[src/rtl/ws2812_pkg.sv]
// Shared types and default sizing for the WS2812 frame buffer path.
package ws2812_pkg;

  typedef enum logic [1:0] {
    IDLE  = 2'd0,
    FETCH = 2'd1,
    HOLD  = 2'd2
  } ws2812_state_e;

  localparam int WS_LED_NUM  = 16;
  localparam int WS_CHANNELS = 3;
  localparam int WS_CH_WIDTH = 8;

endpackage

[src/rtl/ws2812_bank_ram.sv]
// Simple dual-port colour RAM: per-channel write enables, registered read.
// Contents are intentionally not reset.
module ws2812_bank_ram #(
  parameter int CHANNELS = 3,
  parameter int CH_WIDTH = 8,
  parameter int AW       = 5
) (
  input  logic                         clk,
  input  logic                         we,
  input  logic [AW-1:0]                waddr,
  input  logic [CHANNELS*CH_WIDTH-1:0] wdata,
  input  logic [CHANNELS-1:0]          wbe,
  input  logic [AW-1:0]                raddr,
  output logic [CHANNELS*CH_WIDTH-1:0] rdata
);

  localparam int DW    = CHANNELS * CH_WIDTH;
  // Full power-of-two span of {bank, index}; entries past LED_NUM are never written.
  localparam int DEPTH = 1 << AW;

  logic [DW-1:0] mem [DEPTH];

  // Channel-masked write and registered read on the same clock.
  always_ff @(posedge clk) begin
    for (int c = 0; c < CHANNELS; c++) begin
      if (we && wbe[c]) mem[waddr][c*CH_WIDTH +: CH_WIDTH] <= wdata[c*CH_WIDTH +: CH_WIDTH];
    end
    rdata <= mem[raddr];
  end

endmodule

[src/rtl/ws2812_frame_buffer.sv]
// Double-buffered LED frame store. Host writes the back bank, the stream
// reads the front bank; banks swap only while the stream is idle.
module ws2812_frame_buffer
  import ws2812_pkg::*;
#(
  parameter int LED_NUM    = WS_LED_NUM,
  parameter int CHANNELS   = WS_CHANNELS,
  parameter int CH_WIDTH   = WS_CH_WIDTH,
  parameter int DATA_WIDTH = CHANNELS * CH_WIDTH,
  parameter int ADDR_WIDTH = $clog2(LED_NUM)
) (
  input  logic                  clk,
  input  logic                  rst_n,
  input  logic                  wr_en,
  input  logic [ADDR_WIDTH-1:0] wr_addr,
  input  logic [DATA_WIDTH-1:0] wr_data,
  input  logic [CHANNELS-1:0]   wr_be,
  input  logic                  swap_req,
  input  logic                  rd_start,
  output logic                  out_valid,
  input  logic                  out_ready,
  output logic [DATA_WIDTH-1:0] out_data,
  output logic                  out_last,
  output logic                  busy,
  output logic                  swap_pending,
  output logic                  swap_done,
  output logic                  front_sel
);

  localparam logic [ADDR_WIDTH-1:0] LAST_IDX  = ADDR_WIDTH'(LED_NUM - 1);
  localparam logic [ADDR_WIDTH:0]   LED_LIMIT = (ADDR_WIDTH + 1)'(LED_NUM);

  ws2812_state_e         state, state_nxt;
  logic [ADDR_WIDTH-1:0] idx;
  logic                  ld;        // RAM read data is valid this cycle
  logic                  wr_ok;
  logic                  hs;
  logic                  swap_now;
  logic [DATA_WIDTH-1:0] rdata;

  assign wr_ok    = wr_en && ({1'b0, wr_addr} < LED_LIMIT);
  assign hs       = out_valid && out_ready;
  assign swap_now = (state == IDLE) && (swap_pending || swap_req);
  assign busy     = (state != IDLE);

  // Writes use the pre-edge front_sel, so a write coincident with a swap
  // lands in the bank that is about to become the front.
  ws2812_bank_ram #(
    .CHANNELS (CHANNELS),
    .CH_WIDTH (CH_WIDTH),
    .AW       (ADDR_WIDTH + 1)
  ) u_ram (
    .clk   (clk),
    .we    (wr_ok),
    .waddr ({~front_sel, wr_addr}),
    .wdata (wr_data),
    .wbe   (wr_be),
    .raddr ({front_sel, idx}),
    .rdata (rdata)
  );

  // State register.
  always_ff @(posedge clk or negedge rst_n) begin
    if (!rst_n) state <= IDLE;
    else        state <= state_nxt;
  end

  // Next-state: IDLE -> FETCH on start, FETCH -> HOLD, HOLD waits for handshake.
  always_comb begin
    state_nxt = state;
    case (state)
      IDLE:    if (rd_start) state_nxt = FETCH;
      FETCH:   state_nxt = HOLD;
      HOLD:    if (hs) state_nxt = out_last ? IDLE : FETCH;
      default: state_nxt = IDLE;
    endcase
  end

  // Index counter and output register; out_data/out_last hold until handshake.
  always_ff @(posedge clk or negedge rst_n) begin
    if (!rst_n) begin
      idx       <= '0;
      ld        <= 1'b0;
      out_valid <= 1'b0;
      out_data  <= '0;
      out_last  <= 1'b0;
    end else begin
      ld <= (state == FETCH);
      if (state == IDLE && rd_start) idx <= '0;
      else if (state == HOLD && hs && !out_last) idx <= idx + 1'b1;
      if (ld) begin
        out_valid <= 1'b1;
        out_data  <= rdata;
        out_last  <= (idx == LAST_IDX);
      end else if (hs) begin
        out_valid <= 1'b0;
      end
    end
  end

  // Swap: requests merge into one pending flag, applied only while idle.
  always_ff @(posedge clk or negedge rst_n) begin
    if (!rst_n) begin
      front_sel    <= 1'b0;
      swap_pending <= 1'b0;
      swap_done    <= 1'b0;
    end else begin
      swap_done <= 1'b0;
      if (swap_now) begin
        front_sel    <= ~front_sel;
        swap_pending <= 1'b0;
        swap_done    <= 1'b1;
      end else if (swap_req) begin
        swap_pending <= 1'b1;
      end
    end
  end

endmodule

[config.mk]
export PLATFORM = asap7
export DESIGN_NAME = ws2812_frame_buffer
export DESIGN_NICKNAME = d
export VERILOG_FILES = /design/src/rtl/ws2812_pkg.sv /design/src/rtl/ws2812_bank_ram.sv /design/src/rtl/ws2812_frame_buffer.sv
export SDC_FILE = /design/constraint.sdc
export NUM_CORES = 1
export LEC_CHECK = 0
export BUFFER_PORTS_ARGS = -buffer_cell BUFx4_ASAP7_75t_R
export CAP_MARGIN = 20
export CORE_AREA = 0.8 0.8 38.5 31.2
export CORNER = TC
export DETAILED_ROUTE_END_ITERATION = 6
export DIE_AREA = 0 0 39.3 32
export GPL_ROUTABILITY_DRIVEN = 0
export PLACE_DENSITY_LB_ADDON = 0.3
export SYNTH_ARGS = -nofsm -noshare
export SYNTH_HDL_FRONTEND = slang
export SYNTH_SLANG_ARGS = --single-unit
[constraint.sdc]
# times in ps, capacitances in fF
create_clock -name clk -period 460 [get_ports clk]
set_clock_uncertainty 20 [all_clocks]
set_input_delay 46 -clock clk [delete_from_list [all_inputs] [get_ports clk]]
set_output_delay 46 -clock clk [all_outputs]
set_load 1 [all_outputs]
# --- After elaboration in Yosys (flattened, before gate mapping) ---
# Memories as Yosys holds them, arrays and structs flattened. A register that Yosys moved wholly into a read port is not among the register bits.
# Index checks and enable logic that the tools add are counted.
# Widths: inputs -> output; s select.
classes:
  add_sub_neg: 1
  n_reduce_logical: 16
  mux: 17
  n_eq_ne: 5
  bitwise_logic: 1
op_table:
  columns: ["op", "n"]
  rows:
  - ["$mux 1", 12]
  - ["$logic_and 1x1->1", 8]
  - ["$mux 4", 2]
  - ["$reduce_bool 2->1", 4]
  - ["$pmux 2 s3", 1]
  - ["$add 4x1->4 const B", 1]
  - ["$eq 4x4->1 const B", 1]
  - ["$mux 2", 2]
  - ["$ne 2x2->1 const B", 2]
  - ["$eq 2x1->1 const B", 1]
  - ["$eq 2x2->1 const B", 1]
  - ["$logic_not 2->1", 1]
  - ["$reduce_and 2->1", 1]
  - ["$logic_not 1->1", 1]
  - ["$logic_or 1x1->1", 1]
  - ["$not 1->1", 1]
word_totals:
  ram_bits: 768
  memories: 1
  regBits: 36
  out_inout_bits: 30
  inputBits: 37
mem_list:
  columns: ["memory", "words", "word_bits", "rd", "rd_ports_with_merged_regs", "write_ports", "line_no", "source"]
  rows:
  - ["u_ram.mem", 32, 24, 1, 1, 1, "ws2812_bank_ram.sv:21", "logic [DW-1:0] mem [DEPTH];"]

# --- Longest topological paths before layout ---
# Gate-level depths: netlist of the first run.
logic_depth:
  depth_word: 5
  mapped_depth: 9
  depth_no_buf: 5

# --- By module ---
# Synthesis of the first run repeated with hierarchy kept, for this count alone.
unflattened:
  cells_unflattened: 4240
  hier_area_um2: 557.131
modules_own_cells:
  columns: ["module", "cells_per_inst", "area_each_um2", "n_inst"]
  rows:
  - ["ws2812_bank_ram", 4085, 534.342, 1]
  - ["ws2812_frame_buffer", 155, 22.789, 1]

# --- Worst setup path after synthesis of the first run ---
# No wires, ideal clock.
synth_path:
  kind: "register to register"
  from: "register idx[0]"
  to: "register u_ram.rdata[22] (read register of u_ram.mem)"
  path_slack_ps: 158.7
  t_arrival_ps: 261.2
  setup_ps: 20.0
  path_buffers: 3
  path_stages_with_launch: 9
  cell_sequence: "DFFASRHQNx1 BUFx12f BUFx3 BUFx2 AND2x2 AO21x1 AOI22x1 AND3x1 OA31x2"
synth_lines:
  columns: ["item", "line_no", "source"]
  rows:
  - ["from (decl)", "ws2812_frame_buffer.sv:34", "logic [ADDR_WIDTH-1:0] idx;"]
  - ["from (signal assigned)", "ws2812_frame_buffer.sv:90", "else if (state == HOLD && hs && !out_last) idx <= idx + 1'b1;"]
  - ["to (decl)", "ws2812_bank_ram.sv:14", "output logic [CHANNELS*CH_WIDTH-1:0] rdata"]

==> impl_metrics.yaml, run 1 <==
critical_path:
  endpoint_kind: "register"
  rr_startpoint: "idx[0]$_DFFE_PN0P_"
  rr_endpoint: "u_ram.rdata[21]$_DFF_P_"
  critPathLaunch: "idx[0]$_DFFE_PN0P_"
  worstPathRequired_ps: 524
  critPathKind: "register to register"
  rrSetupSlack_ps: 16
  critPathArrivalTime_ps: 508
  critPathCapture: "u_ram.rdata[21]$_DFF_P_"
  crit_fanout: 102
  worstRegToRegCells: 6
  worst_setup_path_start_kind: "register"
route:
  wire_per_inst_um: 2.81
  dr.pass1.iters: 5
  routed_wl_um: 12600
  ant_nets: 0
  drc: 0
  initialDrtViolationCount: 970
  vias: 36955
  via_per_inst: 8.27
yosys:
  synth_compound_area_frac: 0.262
  synth-adder-area-share: 0
  synth_cell_types: 34
  ys_ff_latch: 828
  async_flop_share: 0.0435
  yosys.area.top_type: "DFFHQNx1"
  ys_seq_area_frac: 0.435
  syn_inst: 4283
  ys.flop_type: "DFFHQNx1"
  synth_comb_area_leader: "compound AO/OA/AOI/OAI gates"
  synth-simple-area-share: 0.218
  netlist.area_leader.share: 0.411
  avgSynthCellArea_um2: 0.131
  synth.area.top_cells: "DFFHQNx1 (41%), NAND2x1 (13%), OA21x2 (12%)"
  yosys_warnings: 1
  synthesis.area_um2: 563
  synthXorXnorAreaFrac: 0.00114
placed_design:
  dpl.hpwl_um: 7700
  port_buffers: 66
min_path:
  hold_path_class: "input port to asynchronous set/reset pin"
power:
  intPower_uw: 5600
  p_leak_uw: 0.528
  power_frac_seq: 0.492
  p_sw_uw: 2220
  ir_drop_mv: 5.95
  power_density_nw_per_um2: 13600
  switching_share: 0.284
  p_clk_frac: 0.197
  pwr-share-comb: 0.311
timing:
  fin_crit_ps: 444
  fmax_mhz: 2250
  grt_setup_unrepaired: "no"
  final.setup.tns_ps: 0
  setup_viol: 0
  post-route-period-util: 0.964
  max_slew.worst_pin.slew_ps: 270
  holdWs_ps: 2.76
  max-slew-margin-rel: 0.157
  slew_viol_final: 0
  hold_violations: 0
layout:
  fillCellCount: 5668
  area_growth_pct: 2.48
  final_cell_mix: "NAND2x1 (820), DFFHQNx1 (792), OA21x2 (647)"
  num_antenna_cells: 0
  nets: 4195
  layout_commonest_cell: "NAND2x1"
  drive_gt1_frac: 0.331
die:
  die_w_um: 39.3
  initial_utilization: 0.494
  num_rows: 112
  coreArea_um2: 1140
  dieHeight_um: 32
  ios: 67
  die-area_um2: 1260
global_routing:
  top_usage_layer: "M2"
  grt_pass1_vias: 30762
  use_m2: 0.320
  overflow: 0
  use_m3: 0.210
  grt_max_degree: 103
  grt_use_m4: 0.0278
  track_usage: 0.116
  grt_pass1_wl_um: 18400
cts:
  cts_tree: "done"
  clockRootBuffer: "BUFx8"
  clkSinkCount: 828
  clkLatencyLatePin_ps: 103
  cts_inserted_buffers: 43
  cts_buffer_depth: 3
  cts_htree_levels: 2
  path_clk_slew_ps: 18
flow_run:
  drv_cap: 0
outcome:
  status: "completed"
Yosys cell counts, drive strengths merged (5+ instances only):
| cell | n |
|---|---|
| AND2 | 194 |
| AND3 | 28 |
| AO21 | 380 |
| AO22 | 15 |
| AO221 | 24 |
| AO33 | 5 |
| AOI22 | 14 |
| AOI221 | 67 |
| BUF | 433 |
| DFFASRHQN | 36 |
| DFFHQN | 792 |
| INV | 251 |
| NAND2 | 822 |
| NOR2 | 175 |
| OA21 | 647 |
| OA211 | 208 |
| OA31 | 7 |
| OR2 | 5 |
| OR3 | 138 |
| OR4 | 27 |
through the flow:
stage                     total power [uW]  instances  instance area (um2)   util  worst slack [ps]
after floorplan                       6050       4318                  564      -               159
after global placement                6310       4312                  552  0.485              80.4
after detailed placement              6320       4312                  552  0.485              75.1
after CTS                             7820       4469                  576  0.507              70.8
after global routing                  8030       4469                  576  0.507              35.2
final                                 7820       4469                  576  0.507              16.4
state kept, by name, summed over array words and instances (netlist names):
register	cells
ld	1
u_ram.mem	768
out_valid	1
swap_done	1
swap_pending	1
idx	4
front_sel	1
out_last	1
u_ram.rdata	24
out_data	24
state	2
layer usage:
layer  up-vias  routed length, um
M7           -                  1
M6           2                  2
M5           6                177
M4         150               1450
M3        2063               5490
M2       20783               5430
M1       13951                  -
worst min path at each step:
stage / cells after the start / to / from
6_report: 4 / out_data[16]$_DFFE_PN0P_ / rst_n
3_5_place_dp: 1 / out_last$_DFFE_PN0P_ / out_last$_DFFE_PN0P_
5_1_grt: 3 / u_ram.mem[3][7]$_DFFE_PP_ / wr_data[7]
2_1_floorplan: 0 / front_sel$_DFFE_PN0P_ / rst_n
4_1_cts: 4 / u_ram.mem[16][18]$_DFFE_PP_ / wr_data[18]
3_3_place_gp: 1 / out_last$_DFFE_PN0P_ / out_last$_DFFE_PN0P_
power by group through the flow:
| stage | Sequential (uW) | Clock, uW | Combinational [uW] |
|---|---|---|---|
| 2_1_floorplan | 3870 | 0 | 2190 |
| 3_3_place_gp | 3930 | 0 | 2380 |
| 3_5_place_dp | 3920 | 0 | 2400 |
| 4_1_cts | 3850 | 1540 | 2420 |
| 5_1_grt | 3890 | 1600 | 2540 |
| 6_report | 3850 | 1540 | 2430 |
area by class of cell:
| class | instances | area (um2) | area share |
|---|---|---|---|
| inverters | 251 | 11.2 | 0.0194 |
| tie cells | 36 | 1.57 | 0.00273 |
| flip-flops and latches | 828 | 245 | 0.424 |
| well taps | 281 | 8.19 | 0.0142 |
| clock buffers | 66 | 17.3 | 0.0300 |
| repair buffers | 228 | 21.9 | 0.0380 |
| clock inverters | 9 | 0.977 | 0.00169 |
| multi-input cells | 2770 | 271 | 0.470 |
repair_timing:
action,CTS,global route
setup buffers,0,0
hold endpoints to repair,808,0
resized for setup,0,0
hold buffers,82,0
worst max-delay path: stages (launching register included):
cell and delay, ps:
DFFASRHQNx1 94, BUFx10 50, NAND2x1 49, OA211x2 35
OR3x1 26, AO221x1 38, OA31x2 31
cell families (layout without fill, tap and decap cells):
family | count (synthesis) | after routing
xor+xnor | 4 | 4
buf+inv | 684 | 554
compound gates | 1372 | 1372
simple gates | 1394 | 1394
flops | 828 | 828
other cells | 1 | 36
Note: power is estimated with default switching activity, not from simulation.
==> inputs of run 2 (changes only) <==
--- a/config.mk
+++ b/config.mk
@@ -7,12 +7,14 @@
 export LEC_CHECK = 0
 export BUFFER_PORTS_ARGS = -buffer_cell BUFx4_ASAP7_75t_R
 export CAP_MARGIN = 20
-export CORE_AREA = 0.8 0.8 38.5 31.2
+export CORE_AREA = 0.8 0.8 38.3 31
 export CORNER = TC
 export DETAILED_ROUTE_END_ITERATION = 6
-export DIE_AREA = 0 0 39.3 32
+export DIE_AREA = 0 0 39.1 31.8
 export GPL_ROUTABILITY_DRIVEN = 0
 export PLACE_DENSITY_LB_ADDON = 0.3
 export SYNTH_ARGS = -nofsm -noshare
 export SYNTH_HDL_FRONTEND = slang
+export SYNTH_HIERARCHICAL = 1
+export SYNTH_MINIMUM_KEEP_SIZE = 0
 export SYNTH_SLANG_ARGS = --single-unit
==> impl_metrics.yaml, run 2 <==
timing:
  max-slew-margin-rel: 0.350
  post-route-period-util: 0.914
  setup_ws_ps: 39.5
  fmax_mhz: 2380
  grt_setup_unrepaired: "no"
  max_slew.worst_pin.slew_ps: 208
  hold_violations: 0
  fin_crit_ps: 420
  final.setup.tns_ps: 0
  slew_viol_final: 0
  holdWs_ps: 5.01
  setup_viol: 0
power:
  p_clk_frac: 0.189
  pwr-share-comb: 0.325
  p_sw_uw: 2440
  p_leak_uw: 0.507
  ir_drop_mv: 5.71
  power_density_nw_per_um2: 14300
  switching_share: 0.300
  power_frac_seq: 0.486
  intPower_uw: 5690
global_routing:
  grt_pass1_vias: 30984
  overflow: 0
  grt_max_degree: 79
  grt_pass1_wl_um: 18500
  track_usage: 0.119
yosys:
  synth.area.top_cells: "DFFHQNx1 (41%), NAND2x1 (18%), OA21x2 (12%)"
  ys_ff_latch: 828
  ys_top_cells_by_count: "NAND2x1 (1165), DFFHQNx1 (792), OA21x2 (675)"
  yosys.area.top_type: "DFFHQNx1"
  yosys_warnings: 33
  syn_inst: 4240
  synth_most_common_cell: "NAND2x1"
  synthesis.area_um2: 557
  synth_cell_types: 34
  netlist.area_leader.share: 0.415
  avgSynthCellArea_um2: 0.131
  async_flop_share: 0.0435
  ys.flop_type: "DFFHQNx1"
  ys_seq_area_frac: 0.439
critical_path:
  worst_setup_path_start_kind: "register"
  path_cells: "INVx1 -> INVx2 -> AND2x4 -> BUFx6f -> AO33x2 -> OA21x2 -> OR4x1"
  critPathKind: "register to register"
  endpoint_kind: "register"
  cp_top_family: "buffers and inverters"
  critPathArrivalTime_ps: 491
  critPathMaxStageDelay_ps: 84
  crit_fanout: 39
  worstPathRequired_ps: 531
  rrSetupSlack_ps: 40
  critical_path_buf_inv_count: 3
  critPathSlowestCell: "DFFASRHQNx1"
layout:
  multiInputGateArea_um2: 267
  area_growth_pct: 1.77
  drive_gt1_frac: 0.291
  top_register: "u_ram/mem"
  largestRegisters: "u_ram/mem (768), out_data (24), u_ram/rdata (24)"
  largest_reg_flops: 768
  layout_commonest_cell: "NAND2x1"
  seqCellArea_um2: 245
  final_cell_mix: "NAND2x1 (1165), DFFHQNx1 (792), OA21x2 (675)"
  nets: 4133
  fin_cells: 4407
  num_antenna_cells: 0
  fillCellCount: 5560
  final_core_util: 0.505
cts:
  path_clk_slew_ps: 18
  post_cts_resized: 0
  cts_htree_levels: 2
  clkLatencyLatePin_ps: 103
  cts_inserted_buffers: 43
  cts_tree: "done"
  post_cts.repair.setup_buffers: 0
  cts_buffer_depth: 3
  clkSinkCount: 828
  clockRootBuffer: "BUFx8"
placed_design:
  port_buffers: 66
  dpl.hpwl_um: 7680
  dp_slack_ps: 58.4
  dp.cells: 4245
die:
  ios: 67
  die-area_um2: 1240
  dieHeight_um: 31.8
  initial_utilization: 0.496
  num_rows: 111
  die_w_um: 39.1
  coreArea_um2: 1120
route:
  wire_per_inst_um: 2.86
  via_per_inst: 8.35
  dr.pass1.iters: 4
  drc: 0
  ant_nets: 0
  initialDrtViolationCount: 936
  routed_wl_um: 12600
  vias: 36790
flow_run:
  drv_cap: 0
min_path:
  hold_path_class: "input port to asynchronous set/reset pin"
outcome:
  status: "completed"
run 2: changes by cell type after synthesis, moves of 38 or more:
cell,before,now
OR3x1,138,65
AO21x1,380,292
OA211x2,208,65
AND4x1,3,44
NAND2x1,820,1165
AOI221x1,67,0
OR4x1,27,65
INVx1,244,177
AO33x2,5,108
AO32x1,0,43
AND2x2,194,56
BUFx2,247,206
run 2: final cells by class:
class	instances	share of cell area
Clock buffer	64	0.0296
Inverter	185	0.0148
Clock inverter	14	0.00296
Sequential cell	828	0.431
Tap cell	278	0.0143
Tie cell	36	0.00278
Timing Repair Buffer	197	0.0327
Multi-Input combinational cell	2805	0.471
run 2: timing repair:
item / CTS / global route
hold buffers: 84 / 0
hold endpoints to repair: 798 / 0
setup endpoints to repair: 0 / 0
run 2: layer usage:
layer	global-route usage	up-vias	wire [um]
M6	0	0	0
M7	0	-	0
M3	0.219	2283	5570
M2	0.319	20535	5410
M1	-	13812	-
M4	0.0301	158	1440
M5	0.0138	2	187
run 2: stage by stage:
step	total power (uW)	area [um2]
2_1_floorplan	6250	559
3_3_place_gp	6620	542
3_5_place_dp	6630	542
4_1_cts	8120	567
5_1_grt	8340	567
6_report	8130	567
run 2: kinds of logic (layout without fill, tap and decap cells):
kind of cell / Yosys count / in the layout / share of synthesized area
simple gates: 1608 / 1608 / 0.256
buf+inv: 606 / 460 / 0.0811
flops: 828 / 828 / 0.439
xor+xnor: 1 / 1 / 0.000288
other cells: 1 / 36 / 0.0000785
compound gates: 1196 / 1196 / 0.223
run 2: path summary, 6_finish.rpt:
kind                       cells past startpoint                 endpoint              startpoint
setup / recovery                               7  u_ram/rdata[14]$_DFF_P_      idx[0]$_DFFE_PN0P_
hold / removal                                 4  out_data[3]$_DFFE_PN0P_                   rst_n
setup reg to reg                               7  u_ram/rdata[14]$_DFF_P_      idx[0]$_DFFE_PN0P_
hold reg to reg                                2  out_data[1]$_DFFE_PN0P_  u_ram/rdata[1]$_DFF_P_
max in group asynchronous                      4       idx[3]$_DFFE_PN0P_                   rst_n
min in group clk                               6    out_valid$_DFFE_PN0P_               out_ready
run 2: power groups by stage:
stage | logic (uW) | clock network [uW] | registers, uW
6_report | 2640 | 1530 | 3950
5_1_grt | 2760 | 1600 | 3990
4_1_cts | 2630 | 1540 | 3960
3_5_place_dp | 2600 | 0 | 4030
3_3_place_gp | 2590 | 0 | 4030
2_1_floorplan | 2280 | 0 | 3970
run 2: worst reg2reg max path, delay by kind of cell, from the launching register on:
family / cells / stage delay (ps)
and+or+nand+nor: 2 / 92
DFF: 1 / 84
buffers and inverters: 3 / 127
AOI/OAI and AO/OA: 2 / 88
==> inputs of run 3 (changes only) <==
--- a/config.mk
+++ b/config.mk
@@ -5,12 +5,13 @@
 export SDC_FILE = /design/constraint.sdc
 export NUM_CORES = 1
 export LEC_CHECK = 0
+export ABC_AREA = 1
 export BUFFER_PORTS_ARGS = -buffer_cell BUFx4_ASAP7_75t_R
 export CAP_MARGIN = 20
-export CORE_AREA = 0.8 0.8 38.3 31
+export CORE_AREA = 0.8 0.8 40.8 33
 export CORNER = TC
 export DETAILED_ROUTE_END_ITERATION = 6
-export DIE_AREA = 0 0 39.1 31.8
+export DIE_AREA = 0 0 41.6 33.8
 export GPL_ROUTABILITY_DRIVEN = 0
 export PLACE_DENSITY_LB_ADDON = 0.3
 export SYNTH_ARGS = -nofsm -noshare
==> impl_metrics.yaml, run 3 <==
layout:
  largestRegisters: "u_ram/mem (768), out_data (24), u_ram/rdata (24)"
  area_growth_pct: 2.35
  largest_reg_flops: 768
  drive_gt1_frac: 0.214
  fin_area_um2: 649
  layout_commonest_cell: "NAND2x1"
  fillCellCount: 6578
  nets: 4976
  fin_cells: 5271
  num_antenna_cells: 0
  final_cell_mix: "NAND2x1 (1072), DFFHQNx1 (792), OAI21x1 (570)"
  top_register: "u_ram/mem"
global_routing:
  grt_pass1_wl_um: 19700
  grt_pass1_vias: 34434
  overflow: 0
  grt_max_degree: 72
  track_usage: 0.111
yosys:
  ys_top_cells_by_count: "NAND2x1 (1072), DFFHQNx1 (792), OAI21x1 (570)"
  yosys_warnings: 33
  ys_ff_latch: 828
  yosys.area.top_type: "DFFHQNx1"
  async_flop_share: 0.0435
  synthesis.area_um2: 634
  netlist.area_leader.share: 0.364
  syn_inst: 4993
  ys.flop_type: "DFFHQNx1"
  synth_most_common_cell: "NAND2x1"
  synth.area.top_cells: "DFFHQNx1 (36%), NAND2x1 (15%), OAI21x1 (10%)"
  ys_seq_area_frac: 0.386
  avgSynthCellArea_um2: 0.127
  synth_cell_types: 35
critical_path:
  endpoint_kind: "output pin"
  critPathArrivalTime_ps: 370
  critPathSlowestCell: "DFFASRHQNx1"
  path_cells: "INVx2 -> BUFx3 -> BUFx4"
  critPathMaxStageDelay_ps: 91
  worstPathRequired_ps: 394
  cp_top_family: "buffers and inverters"
  worst_setup_path_start_kind: "register"
  critPathKind: "register to output pin"
  critical_path_buf_inv_count: 3
  crit_fanout: 17
cts:
  cts_htree_levels: 2
  cts_buffer_depth: 3
  path_clk_slew_ps: 22
  cts_inserted_buffers: 44
  clkSinkCount: 828
  cts_tree: "done"
  clkLatencyLatePin_ps: 104
  clockRootBuffer: "BUFx8"
timing:
  setup_viol: 0
  fmax_mhz: 2290
  setup_ws_ps: 23.8
  fin_crit_ps: 436
  final.setup.tns_ps: 0
  max_slew.worst_pin.slew_ps: 226
  post-route-period-util: 0.948
  hold_violations: 0
  slew_viol_final: 0
  grt_setup_unrepaired: "no"
  max-slew-margin-rel: 0.292
flow_run:
  drv_cap: 0
power:
  p_leak_uw: 0.597
  finalPower_uw: 8880
  power_density_nw_per_um2: 13700
  ir_drop_mv: 4.15
route:
  drc: 0
  m4_length_um: 1110
  initialDrtViolationCount: 640
  via_per_inst: 7.51
  m3_wirelength_um: 6000
  ant_nets: 0
  wl_m2_um: 5750
  routed_wl_um: 13100
  vias: 39600
  dr.pass1.iters: 4
  wire_per_inst_um: 2.48
placed_design:
  dpl.hpwl_um: 8680
  placed_area_um2: 623
  dp.cells: 5106
  port_buffers: 66
  dp_slack_ps: 82.8
die:
  num_rows: 119
  dieHeight_um: 33.8
  initial_utilization: 0.494
  die_w_um: 41.6
  die-area_um2: 1410
  ios: 67
  coreArea_um2: 1280
outcome:
  status: "completed"
min_path:
  hold_path_class: "input port to register"
-- run 3: cell count changes after synthesis, moves of 93 or more --
cell     before   now
AOI21x1       1   439
OAI21x1       5   570
AO33x2      108     0
AO21x1      292   185
INVx1       177   547
OR2x2         3   250
NAND2x1    1165  1072
OA21x2      675   329
-- run 3: timing repair --
| action | CTS | global route |
|---|---|---|
| gates resized for setup | 0 | 0 |
| setup buffers | 0 | 0 |
| hold endpoints to repair | 662 | 0 |
| hold buffers | 85 | 0 |
-- run 3: where the power goes --
| group | switching (uW) | internal [uW] | total [uW] |
|---|---|---|---|
| clock | 765 | 869 | 1630 |
| sequential | 507 | 3480 | 3990 |
| combinational | 1680 | 1580 | 3260 |
-- run 3: layout make-up --
class,instances,area (um2),share of cell area
clock buffer,70,18.8,0.0290
clock inverter,10,0.904,0.00139
inverter,560,25.2,0.0387
multi-input combinational,3253,328,0.506
sequential,828,245,0.377
tap,298,8.69,0.0134
tie,36,1.57,0.00243
timing repair buffer,216,21.2,0.0326
-- run 3: worst paths after layout --
| kind | end | depth (start not counted) | startpoint | slack, ps |
|---|---|---|---|---|
| max in group asynchronous | out_data[13]$_DFFE_PN0P_ | 5 | rst_n | 351 |
| hold reg to reg | u_ram/mem[22][0]$_DFFE_PP_ | 1 | u_ram/mem[22][0]$_DFFE_PP_ | 31 |
| hold / removal | u_ram/mem[17][19]$_DFFE_PP_ | 3 | wr_data[19] | 7 |
| setup / recovery | front_sel | 3 | front_sel$_DFFE_PN0P_ | 24 |
| min in group asynchronous | out_data[20]$_DFFE_PN0P_ | 5 | rst_n | 14 |
| setup reg to reg | u_ram/rdata[9]$_DFF_P_ | 8 | idx[0]$_DFFE_PN0P_ | 50 |
-- run 3: metal layers --
metal  global-route usage  vias up  part of all wire
M6                      0        0                 0
M1                      -    15536                 -
M4                 0.0209      152             0.085
M2                  0.297    22186              0.44
M5                 0.0138        0             0.016
M3                  0.210     1726              0.46
M7                      0        -                 0
-- run 3: worst min-delay path: stages --
cell and delay, ps:
BUFx2 15, BUFx4 37, OA21x2 35
-- run 3: cells by family after synthesis --
kind of cell           Yosys count  synth area share
AND/OR/NAND/NOR               1721             0.251
AO/OA/AOI/OAI                 1531             0.266
buffers and inverters          911            0.0967
flip-flops                     828             0.386
XOR/XNOR                         1          0.000276
other                            1         0.0000690
-- run 3: through the flow --
stage	hold slack, ps	utilization
3_5_place_dp	31.3	0.486
4_1_cts	1.82	0.506
3_3_place_gp	30.8	0.486
6_report	6.95	0.506
2_1_floorplan	4.84	-
5_1_grt	1.61	0.506
